$ cat src/rtl/pc_fetch_pkg.sv
// Shared definitions for the instruction fetch unit: default widths and FSM state encoding.
package pc_fetch_pkg;

  localparam int DEF_ADDR_W   = 8;
  localparam int DEF_DATA_W   = 16;
  localparam int DEF_PC_STEP  = 1;
  localparam int DEF_RESET_PC = 0;

  typedef enum logic [2:0] {
    IDLE    = 3'd0,
    FETCH   = 3'd1,
    CAPTURE = 3'd2,
    HOLD    = 3'd3,
    STOP    = 3'd4
  } state_t;

endpackage

$ cat src/rtl/pc_fetch_pc_reg.sv
// Program counter register: sync reset to RESET_PC, redirect load, and increment by PC_STEP.
// Also reports the carry out of the increment so the fetch unit can detect overflow.
module pc_reg
  import pc_fetch_pkg::*;
#(
  parameter int ADDR_W   = DEF_ADDR_W,
  parameter int PC_STEP  = DEF_PC_STEP,
  parameter int RESET_PC = DEF_RESET_PC
) (
  input  logic              clk,
  input  logic              reset,
  input  logic              load,
  input  logic [ADDR_W-1:0] load_addr,
  input  logic              inc,
  output logic [ADDR_W-1:0] pc,
  output logic              carry
);

  logic [ADDR_W-1:0] value_reg;
  logic [ADDR_W:0]   sum;

  // One extra bit so the carry out of the ADDR_W-bit increment is visible.
  assign sum   = {1'b0, value_reg} + (ADDR_W+1)'(PC_STEP);
  assign pc    = value_reg;
  assign carry = sum[ADDR_W];

  always_ff @(posedge clk) begin
    if (reset) begin
      value_reg <= ADDR_W'(RESET_PC);
    end else if (load) begin
      value_reg <= load_addr;
    end else if (inc) begin
      value_reg <= sum[ADDR_W-1:0];
    end
  end

endmodule

$ cat src/rtl/pc_fetch.sv
// Instruction fetch unit: PC-driven synchronous memory reads delivered on a valid/ready handshake.
// Optional PC overflow stop/err is enabled by defining PC_FETCH_BOUND_EN.
module pc_fetch
  import pc_fetch_pkg::*;
#(
  parameter int ADDR_W   = DEF_ADDR_W,
  parameter int DATA_W   = DEF_DATA_W,
  parameter int PC_STEP  = DEF_PC_STEP,
  parameter int RESET_PC = DEF_RESET_PC
) (
  input  logic              clk,
  input  logic              reset,
  input  logic              en,
  input  logic              load,
  input  logic [ADDR_W-1:0] load_addr,
  output logic              mem_rd,
  output logic [ADDR_W-1:0] mem_addr,
  input  logic [DATA_W-1:0] mem_rdata,
  output logic              instr_valid,
  input  logic              instr_ready,
  output logic [DATA_W-1:0] instr,
  output logic [ADDR_W-1:0] instr_pc,
  output logic              err
);

  state_t            state_reg, state_next;
  logic [ADDR_W-1:0] pc;
  logic              carry;
  logic              inc;
  logic              instr_valid_reg;
  logic [DATA_W-1:0] instr_reg;
  logic [ADDR_W-1:0] instr_pc_reg;

  // A redirect in CAPTURE overrides the increment; the word being captured is dropped.
  assign inc = (state_reg == CAPTURE) && !load;

  pc_reg #(
    .ADDR_W  (ADDR_W),
    .PC_STEP (PC_STEP),
    .RESET_PC(RESET_PC)
  ) u_pc_reg (
    .clk      (clk),
    .reset    (reset),
    .load     (load),
    .load_addr(load_addr),
    .inc      (inc),
    .pc       (pc),
    .carry    (carry)
  );

`ifdef PC_FETCH_BOUND_EN
  logic ovf_reg;
  logic err_reg;
  assign err = err_reg;
`else
  logic carry_unused;
  assign carry_unused = carry;
  assign err          = 1'b0;
`endif

  always_ff @(posedge clk) begin
    if (reset) begin
      state_reg <= IDLE;
    end else begin
      state_reg <= state_next;
    end
  end

  always_comb begin
    state_next = state_reg;
    if (load) begin
      state_next = en ? FETCH : IDLE;
    end else begin
      case (state_reg)
        IDLE:    if (en) state_next = FETCH;
        FETCH:   state_next = CAPTURE;
        CAPTURE: state_next = HOLD;
        HOLD: begin
          if (instr_ready) begin
`ifdef PC_FETCH_BOUND_EN
            state_next = ovf_reg ? STOP : (en ? FETCH : IDLE);
`else
            state_next = en ? FETCH : IDLE;
`endif
          end
        end
`ifdef PC_FETCH_BOUND_EN
        STOP:    state_next = STOP;
`endif
        default: state_next = IDLE;
      endcase
    end
  end

  always_comb begin
    mem_rd = (state_reg == FETCH);
  end

  assign mem_addr    = pc;
  assign instr_valid = instr_valid_reg;
  assign instr       = instr_reg;
  assign instr_pc    = instr_pc_reg;

  always_ff @(posedge clk) begin
    if (reset) begin
      instr_valid_reg <= 1'b0;
      instr_reg       <= '0;
      instr_pc_reg    <= '0;
`ifdef PC_FETCH_BOUND_EN
      ovf_reg         <= 1'b0;
      err_reg         <= 1'b0;
`endif
    end else if (load) begin
      instr_valid_reg <= 1'b0;
`ifdef PC_FETCH_BOUND_EN
      ovf_reg         <= 1'b0;
      err_reg         <= 1'b0;
`endif
    end else begin
      case (state_reg)
        CAPTURE: begin
          instr_reg       <= mem_rdata;
          instr_pc_reg    <= pc;
          instr_valid_reg <= 1'b1;
`ifdef PC_FETCH_BOUND_EN
          ovf_reg         <= carry;
`endif
        end
        HOLD: begin
          if (instr_ready) begin
            instr_valid_reg <= 1'b0;
`ifdef PC_FETCH_BOUND_EN
            // Overflowed word is delivered first; err rises on its handshake.
            err_reg         <= ovf_reg;
`endif
          end
        end
        default: ;
      endcase
    end
  end

endmodule
$ cat config.mk
export PLATFORM = ihp-sg13g2
export DESIGN_NAME = pc_fetch
export DESIGN_NICKNAME = d
export VERILOG_FILES = /design/src/rtl/pc_fetch_pkg.sv /design/src/rtl/pc_fetch_pc_reg.sv /design/src/rtl/pc_fetch.sv
export SDC_FILE = /design/constraint.sdc
export NUM_CORES = 1
export LEC_CHECK = 0
export ABC_AREA = 0
export BUFFER_PORTS_ARGS = -buffer_cell sg13g2_buf_2
export CAP_MARGIN = 15
export CORE_UTILIZATION = 41
export CTS_CLUSTER_DIAMETER = 60
export DETAILED_ROUTE_END_ITERATION = 10
export HOLD_SLACK_MARGIN = 0.08
export PLACE_DENSITY = 0.68
export SLEW_MARGIN = 30
export SYNTH_ARGS = -nofsm -noshare
export SYNTH_HDL_FRONTEND = slang
export SYNTH_SLANG_ARGS = --single-unit
$ cat constraint.sdc
create_clock -name clk -period 2.1 [get_ports clk]
set_clock_uncertainty 0.15 [all_clocks]
set_input_delay 0.21 -clock clk [delete_from_list [all_inputs] [get_ports clk]]
set_output_delay 0.21 -clock clk [all_outputs]
set_load 0.02 [all_outputs]
$ cat ihp-sg13g2_excerpts/config.mk
# From ihp-sg13g2/config.mk (excerpt)
# The design's config.mk overrides what is set with ?=.
export DONT_USE_CELLS += \
sg13g2_lgcp_1 \
sg13g2_sighold \
sg13g2_slgcp_1 \
sg13g2_dfrbp_2
export MIN_ROUTING_LAYER    ?= Metal2
export MAX_ROUTING_LAYER    ?= Metal5
$ cat ihp-sg13g2_excerpts/tech.lef
# From ihp-sg13g2/lef/sg13g2_tech.lef (excerpt)
LAYER Metal2
  TYPE ROUTING ;
  DIRECTION VERTICAL ;
  PITCH 0.48 ;
  WIDTH 0.20 ;
END Metal2
LAYER Metal3
  TYPE ROUTING ;
  DIRECTION HORIZONTAL ;
  PITCH 0.42 ;
  WIDTH 0.20 ;
END Metal3
LAYER Metal4
  TYPE ROUTING ;
  DIRECTION VERTICAL ;
  PITCH 0.48 ;
  WIDTH 0.20 ;
END Metal4
LAYER Metal5
  TYPE ROUTING ;
  DIRECTION HORIZONTAL ;
  PITCH 0.42 ;
  WIDTH 0.20 ;
END Metal5
# From ihp-sg13g2/lef/sg13g2_stdcell.lef (excerpt)
SITE CoreSite
  CLASS CORE ;
  SIZE 0.48 BY 3.78 ;
END CoreSite
$ cat ihp-sg13g2_excerpts/setRC.tcl
# From ihp-sg13g2/setRC.tcl (excerpt)
# kohm/um and pF/um, for estimates until the routed wires are extracted.
set_layer_rc -layer Metal2 -resistance 2.53519E-03 -capacitance 1.69121E-04
set_layer_rc -layer Metal3 -resistance 1.54329E-03 -capacitance 1.82832E-04
set_layer_rc -layer Metal4 -resistance 6.31424E-04 -capacitance 1.66454E-04
set_layer_rc -layer Metal5 -resistance 6.84051E-04 -capacitance 8.57431E-05
set_wire_rc -signal -resistance 2.07259E-03 -capacitance 1.73072E-04
set_wire_rc -clock -resistance 2.48603E-03 -capacitance 1.44812E-04
$ cat ihp-sg13g2_excerpts/cells.lib
/* Parts of the Liberty data used for synthesis and timing (excerpt, values as in the source).
   Cells: for some kinds of gate, the type with the most instances after synthesis. It also covers
   part of the worst setup path after layout. Some of that path's arcs have their delay table, with
   only the index points near the path's slews and loads. Other cells, attributes and tables are
   omitted. */
/* ihp-sg13g2/lib/sg13g2_stdcell_typ_1p20V_25C.lib */
library (sg13g2_stdcell_typ_1p20V_25C) {
  delay_model : table_lookup;
  capacitive_load_unit (1,pf);
  leakage_power_unit : "1pW";
  time_unit : "1ns";
  voltage_unit : "1V";
  input_threshold_pct_fall : 50;
  input_threshold_pct_rise : 50;
  nom_temperature : 25;
  nom_voltage : 1.2;
  output_threshold_pct_fall : 50;
  output_threshold_pct_rise : 50;
  slew_lower_threshold_pct_fall : 20;
  slew_lower_threshold_pct_rise : 20;
  slew_upper_threshold_pct_fall : 80;
  slew_upper_threshold_pct_rise : 80;
  operating_conditions (sg13g2_stdcell_typ_1p20V_25C) {
    process : 1;
    temperature : 25;
    voltage : 1.2;
  }
  lu_table_template (TIMING_DELAY_7x7ds1) {
    variable_1 : input_net_transition;
    variable_2 : total_output_net_capacitance;
  }
  cell (sg13g2_a21oi_2) {
    area : 14.5152;
    cell_leakage_power : 228.946;
    pin (Y) {
      direction : "output";
      function : "!((A1*A2)+B1)";
      timing () {
        related_pin : "A1";
        timing_sense : negative_unate;
        timing_type : combinational;
        cell_rise (TIMING_DELAY_7x7ds1) {
          index_1 ("0.0186, 0.0966");
          index_2 ("0.001, 0.0468");
          values ( \
            "0.0426892, 0.17852", \
            "0.0672979, 0.210893" \
          );
        }
      }
    }
    pin (A1) {
      direction : "input";
      capacitance : 0.00581304;
      rise_capacitance : 0.00575811;
      fall_capacitance : 0.00586796;
    }
    pin (A2) {
      direction : "input";
      capacitance : 0.00608028;
      rise_capacitance : 0.00617136;
      fall_capacitance : 0.0059892;
    }
    pin (B1) {
      direction : "input";
      capacitance : 0.00564011;
      rise_capacitance : 0.00578165;
      fall_capacitance : 0.00549856;
    }
  }
  cell (sg13g2_and2_1) {
    area : 9.072;
    pin (X) {
      direction : "output";
      function : "(A*B)";
      timing () {
        related_pin : "B";
        timing_sense : positive_unate;
        timing_type : combinational;
        cell_rise (TIMING_DELAY_7x7ds1) {
          index_1 ("0.0186, 0.0966, 0.174, 0.3294");
          index_2 ("0.0234, 0.039, 0.0648, 0.108");
          values ( \
            "0.139707, 0.183297, 0.254913, 0.374553", \
            "0.171414, 0.21506, 0.286705, 0.406499", \
            "0.19369, 0.237393, 0.309169, 0.428788", \
            "0.226618, 0.270243, 0.341977, 0.461873" \
          );
        }
      }
    }
    pin (A) {
      direction : "input";
      capacitance : 0.00254256;
      rise_capacitance : 0.00254437;
      fall_capacitance : 0.00254074;
    }
    pin (B) {
      direction : "input";
      capacitance : 0.00253612;
      rise_capacitance : 0.0025895;
      fall_capacitance : 0.00248274;
    }
  }
  cell (sg13g2_buf_1) {
    area : 7.2576;
    pin (X) {
      direction : "output";
      function : "A";
      timing () {
        related_pin : "A";
        timing_sense : positive_unate;
        timing_type : combinational;
        cell_rise (TIMING_DELAY_7x7ds1) {
          index_1 ("0.0966, 0.174, 0.3294");
          index_2 ("0.039, 0.0648");
          values ( \
            "0.192875, 0.26469", \
            "0.214343, 0.286279", \
            "0.246186, 0.317797" \
          );
        }
      }
    }
    pin (A) {
      direction : "input";
      capacitance : 0.00226339;
      rise_capacitance : 0.00229273;
      fall_capacitance : 0.00223405;
    }
  }
  cell (sg13g2_dfrbpq_1) {
    area : 48.9888;
    cell_leakage_power : 510.516;
    pin (Q) {
      direction : "output";
      function : "IQ";
      timing () {
        related_pin : "CLK";
        timing_sense : non_unate;
        timing_type : rising_edge;
        cell_rise (TIMING_DELAY_7x7ds1) {
          index_1 ("0.0186, 0.0966");
          index_2 ("0.001, 0.0234");
          values ( \
            "0.156312, 0.221556", \
            "0.193883, 0.259702" \
          );
        }
      }
    }
    pin (CLK) {
      direction : "input";
      capacitance : 0.00276968;
      rise_capacitance : 0.00296935;
      fall_capacitance : 0.00253673;
    }
    pin (D) {
      direction : "input";
      capacitance : 0.00141962;
      rise_capacitance : 0.00140953;
      fall_capacitance : 0.00142972;
    }
    pin (RESET_B) {
      direction : "input";
      capacitance : 0.00508666;
      rise_capacitance : 0.00509659;
      fall_capacitance : 0.00507838;
    }
    ff (IQ,IQN) {
      clear : "RESET_B'";
      clocked_on : "CLK";
      next_state : "D";
    }
  }
  cell (sg13g2_nand2_1) {
    area : 7.2576;
    cell_leakage_power : 81.2456;
    pin (Y) {
      direction : "output";
      function : "!(A*B)";
    }
    pin (A) {
      direction : "input";
      capacitance : 0.00288593;
      rise_capacitance : 0.00292764;
      fall_capacitance : 0.00284422;
    }
    pin (B) {
      direction : "input";
      capacitance : 0.00297812;
      rise_capacitance : 0.00309603;
      fall_capacitance : 0.0028602;
    }
  }
  cell (sg13g2_nand2_2) {
    area : 10.8864;
    pin (Y) {
      direction : "output";
      function : "!(A*B)";
      timing () {
        related_pin : "B";
        timing_sense : negative_unate;
        timing_type : combinational;
        cell_fall (TIMING_DELAY_7x7ds1) {
          index_1 ("0.174, 0.3294");
          index_2 ("0.001, 0.0468");
          values ( \
            "0.0707263, 0.201703", \
            "0.0874377, 0.253501" \
          );
        }
      }
    }
    pin (A) {
      direction : "input";
      capacitance : 0.00559162;
      rise_capacitance : 0.00568422;
      fall_capacitance : 0.00549903;
    }
    pin (B) {
      direction : "input";
      capacitance : 0.00571313;
      rise_capacitance : 0.00595231;
      fall_capacitance : 0.00547395;
    }
  }
  cell (sg13g2_nor2b_2) {
    area : 12.7008;
    pin (Y) {
      direction : "output";
      function : "!(A+!B_N)";
      timing () {
        related_pin : "B_N";
        timing_sense : positive_unate;
        timing_type : combinational;
        cell_rise (TIMING_DELAY_7x7ds1) {
          index_1 ("0.0186, 0.0966");
          index_2 ("0.001, 0.0468");
          values ( \
            "0.0785573, 0.213982", \
            "0.116584, 0.252127" \
          );
        }
      }
    }
    pin (A) {
      direction : "input";
      capacitance : 0.00567165;
      rise_capacitance : 0.00582798;
      fall_capacitance : 0.00551533;
    }
    pin (B_N) {
      direction : "input";
      capacitance : 0.00268047;
      rise_capacitance : 0.00272502;
      fall_capacitance : 0.00263592;
    }
  }
  cell (sg13g2_o21ai_1) {
    area : 9.072;
    cell_leakage_power : 126.64;
    pin (Y) {
      direction : "output";
      function : "!((A1+A2)*B1)";
    }
    pin (A1) {
      direction : "input";
      capacitance : 0.00337155;
      rise_capacitance : 0.00346418;
      fall_capacitance : 0.00327892;
    }
    pin (A2) {
      direction : "input";
      capacitance : 0.0033406;
      rise_capacitance : 0.00352754;
      fall_capacitance : 0.00315366;
    }
    pin (B1) {
      direction : "input";
      capacitance : 0.00320963;
      rise_capacitance : 0.00329962;
      fall_capacitance : 0.00311964;
    }
  }
}
# --- Use of the excerpt's cells after synthesis ---
synth_cell_usage:
  columns: ["lib_cell", "n", "area_um2"]
  rows:
  - ["nand2_1", 36, 261.3]
  - ["dfrbpq_1", 35, 1714.6]
  - ["nand2_2", 21, 228.6]
  - ["a21oi_2", 20, 290.3]
  - ["o21ai_1", 8, 72.6]
  - ["buf_1", 4, 29.0]
  - ["and2_1", 2, 18.1]
  - ["nor2b_2", 1, 12.7]
  - ["types not in the excerpt (17)", 49, 580.6]
  - ["all cells", 176, 3207.9]

# --- Slew, load and delay along the final worst setup path ---
# Loads are pin plus wire capacitance. Wire resistance can move a delay away from a plain table lookup.
layout_path_start:
  path_type: "reg2reg"
  launch_clk_at_ns: 0.2258
layout_arcs:
  columns: ["lib_cell", "pins", "edge_in_out", "wire_delay_in_ns", "input_transition_ns", "load_cap_pF", "arc_delay_ns", "out_arrival_ns"]
  rows:
  - ["dfrbpq_1", "CLK->Q", "rise->rise", 0.0000, 0.0426, 0.0219, 0.2289, 0.4547]
  - ["nor2b_2", "B_N->Y", "rise->rise", 0.0001, 0.0961, 0.0258, 0.1895, 0.6443]
  - ["and2_1", "B->X", "rise->rise", 0.0002, 0.1263, 0.0406, 0.2277, 0.8721]
  - ["buf_1", "A->X", "rise->rise", 0.0007, 0.1714, 0.0589, 0.2687, 1.1416]
  - ["nand2_2", "B->Y", "rise->fall", 0.0007, 0.2440, 0.0097, 0.1061, 1.2483]
  - ["a21oi_2", "A1->Y", "fall->rise", 0.0001, 0.0644, 0.0035, 0.0647, 1.3132]
layout_capture:
  t_arrival_ns: 1.3132
  t_required_ns: 2.0510
  path_slack_ns: 0.7378

==> results.sh <==
export IMPL_ys_warn_count=1
export IMPL_synth_common_cells="36 x nand2_1, 35 x dfrbpq_1, 21 x nand2_2"
export IMPL_dr_total_vias=1482
export IMPL_grt_max_degree=9
export IMPL_cpMaxStageDelayCell="buf_1"
export IMPL_std_cell_rows=23
export IMPL_antenna_found_initial=0
export IMPL_slew_limit_headroom_pct=88.7
export IMPL_numCtsBuffers=9
export IMPL_holdCritPathClass="in -> reg"
export IMPL_htreeDepth=3
export IMPL_yosys_area_top_type="dfrbpq_1"
export IMPL_taps=0
export IMPL_reg2reg_depth=5
export IMPL_path_max_fanout=8
export IMPL_pin_count=64
export IMPL_area_growth_pct=41.3
export IMPL_area_sequential_sq_um=1710
export IMPL_largest_reg_flops=16
export IMPL_postCtsSetupBuffers=0
export IMPL_power_leakage_uw=0.220
export IMPL_synthSimpleGateAreaFrac_pct=20.7
export IMPL_worst_slew_pin_slew_ns=0.282
export IMPL_start_util_pct=42.0
export IMPL_rsz0062_at_grt="false"
export IMPL_hpwl_microns=5000
export IMPL_ant_nets=0
export IMPL_cts_clk_slew_worst_paths_ns=0.04
export IMPL_slew_violations=0
export IMPL_clk_latency_ns=0.23
export IMPL_fin_crit_sh_pct=64.9
export IMPL_hold_viol=0
export IMPL_n_antenna_cell=0
export IMPL_crit_required_ns=2.05
export IMPL_multi_input_area_sq_um=1270
export IMPL_gp_congestion=0.517
export IMPL_viasPerCell=4.72
export IMPL_crit_chain="nor2b_2, and2_1, buf_1, nand2_2, a21oi_2"
export IMPL_min_path_cells=4
export IMPL_avgRoutedWirePerCell_microns=21.2
export IMPL_yosys_cell_types_count=25
export IMPL_crit_path_end_kind="register"
export IMPL_die_area_sq_um=15200
export IMPL_worstPathArrival_ns=1.31
export IMPL_start_kind="register"
export IMPL_dr_pass1_iters=4
export IMPL_synthXorXnorAreaFrac_pct=3.62
export IMPL_fin_area_sq_um=4530
export IMPL_cp_num_buf_inv=1
export IMPL_synthCells=176
export IMPL_synth_seq_cells=35
export IMPL_critPathTopFamily="simple AND/OR/NAND/NOR gates"
export IMPL_fillerInstances=425
export IMPL_cap_violations=0
export IMPL_wl_microns=6660
export IMPL_synthMuxAreaShare_pct=0
export IMPL_period_minus_slack_ns=1.36
export IMPL_synth_flop_cell="dfrbpq_1"
export IMPL_finalNetCount=340
export IMPL_dpl_worst_slack_ns=0.744
export IMPL_total_power_uw=1380
export IMPL_cts_sinks=35
export IMPL_fanout_violations=0
export IMPL_synth_most_common_cell="nand2_1"
export IMPL_finalSetupTns_ns=0
export IMPL_cts_tree="built"
export IMPL_synth_compound_area_share_pct=15.3
export IMPL_syn_area_sq_um=3210
export IMPL_synth_comb_area_leader="simple AND/OR/NAND/NOR gates"
export IMPL_drive_above_1_share_pct=36.9
export IMPL_fmax_ghz=0.734
export IMPL_synth_top_area_share_pct=53.5
export IMPL_synth_area_leaders="dfrbpq_1 53%, a21oi_2 9.0%, nand2_1 8.1%"
export IMPL_die_w_microns=123
export IMPL_avgSynthCellArea_sq_um=18.2
export IMPL_drc=0
export IMPL_cts_root_buffer="buf_4"
export IMPL_grt_pass1_vias=1653
export IMPL_die_height_microns=123
export IMPL_synth_yosys_seq_area_share_pct=53.5
export IMPL_status="finished clean"
export IMPL_clock_path_buffers=2
export IMPL_grt_pass1_wl_microns=10600
export IMPL_io_buffers=62
export IMPL_finalSetupViolCount=0
export IMPL_setup_ws_ns=0.738
export IMPL_critical_path_max_stage_delay_ns=0.27
export IMPL_cp_depth=5
export IMPL_core_area_sq_um=7640
export IMPL_grt_usage_pct=6.32
export IMPL_grt_overflow_total=0
export IMPL_ir_drop_mv=2.58
export IMPL_critPathKind="reg -> reg"
export IMPL_power_density_nw_per_um2=305
export IMPL_postPlaceCellArea_sq_um=3920
export IMPL_drtIter0Drc=55
-- power breakdown --
part / internal (uW) / switching, uW
Sequential: 918 / 11.9
Clock: 164 / 167
Combinational: 62.1 / 57.2
Total: 1140 / 236
-- final timing paths --
kind	start	end	slack, ns
max	state_reg[1]	instr[5]	0.74
min	instr_ready	state_reg[1]	0.09
max reg2reg	state_reg[1]	instr[5]	0.74
min reg2reg	instr_pc[3]	instr_pc[3]	0.15
-- through the flow --
stage | std cells | util (%) | hold WS [ns]
floorplan | 210 | - | 0.157
global placement | 272 | 51.3 | 0.141
detailed placement | 272 | 51.3 | 0.138
CTS | 314 | 59.3 | 0.0806
global route | 314 | 59.3 | 0.0838
finish | 314 | 59.3 | 0.0909
-- cells by family after synthesis --
family / count (synthesis)
other: 2
xor gates and xnor gates: 8
DFF: 35
and+or+nand+nor: 73
AOI/OAI and AO/OA: 42
buffers and inverters: 16
-- tightest hold or removal path: cells and delay by family --
family | cells | cell delay [ns]
AO/OA/AOI/OAI | 1 | 0.07
buffers and inverters | 1 | 0.07
AND/OR/NAND/NOR | 2 | 0.08
-- layout by cell type (no fill, tap or decap), types with 4 or more instances in the layout --
cell / n
dfrbpq_1: 35
inv_1: 9
a21oi_2: 20
nand2_1: 36
dlygate4sd3_1: 28
nand2_2: 21
xnor2_1: 7
tiehi: 35
buf_2: 62
nor2_1: 4
buf_4: 9
a21oi_1: 14
buf_1: 11
o21ai_1: 8
-- final cells by class --
cell class,instances,share of cell area (%)
clock buffer,9,2.88
clock inverter,5,0.600
inverter,5,0.641
multi-input combinational,123,28.0
sequential,35,37.8
tie,36,5.76
timing repair buffer,101,24.3
-- routing by layer --
layer | track usage [%] | wire length, microns | up-vias
Metal4 | 0 | 61 | 0
Metal1 | - | - | 839
Metal2 | 16.9 | 3790 | 628
Metal5 | 0 | 0 | -
Metal3 | 9.34 | 2810 | 15
-- repair_timing --
item,CTS,global route
hold endpoints to repair,27,0
endpoints found under the setup margin,0,0
hold buffers,28,0
resized for setup,0,0
No activity file was read; power rests on OpenSTA's default activity.
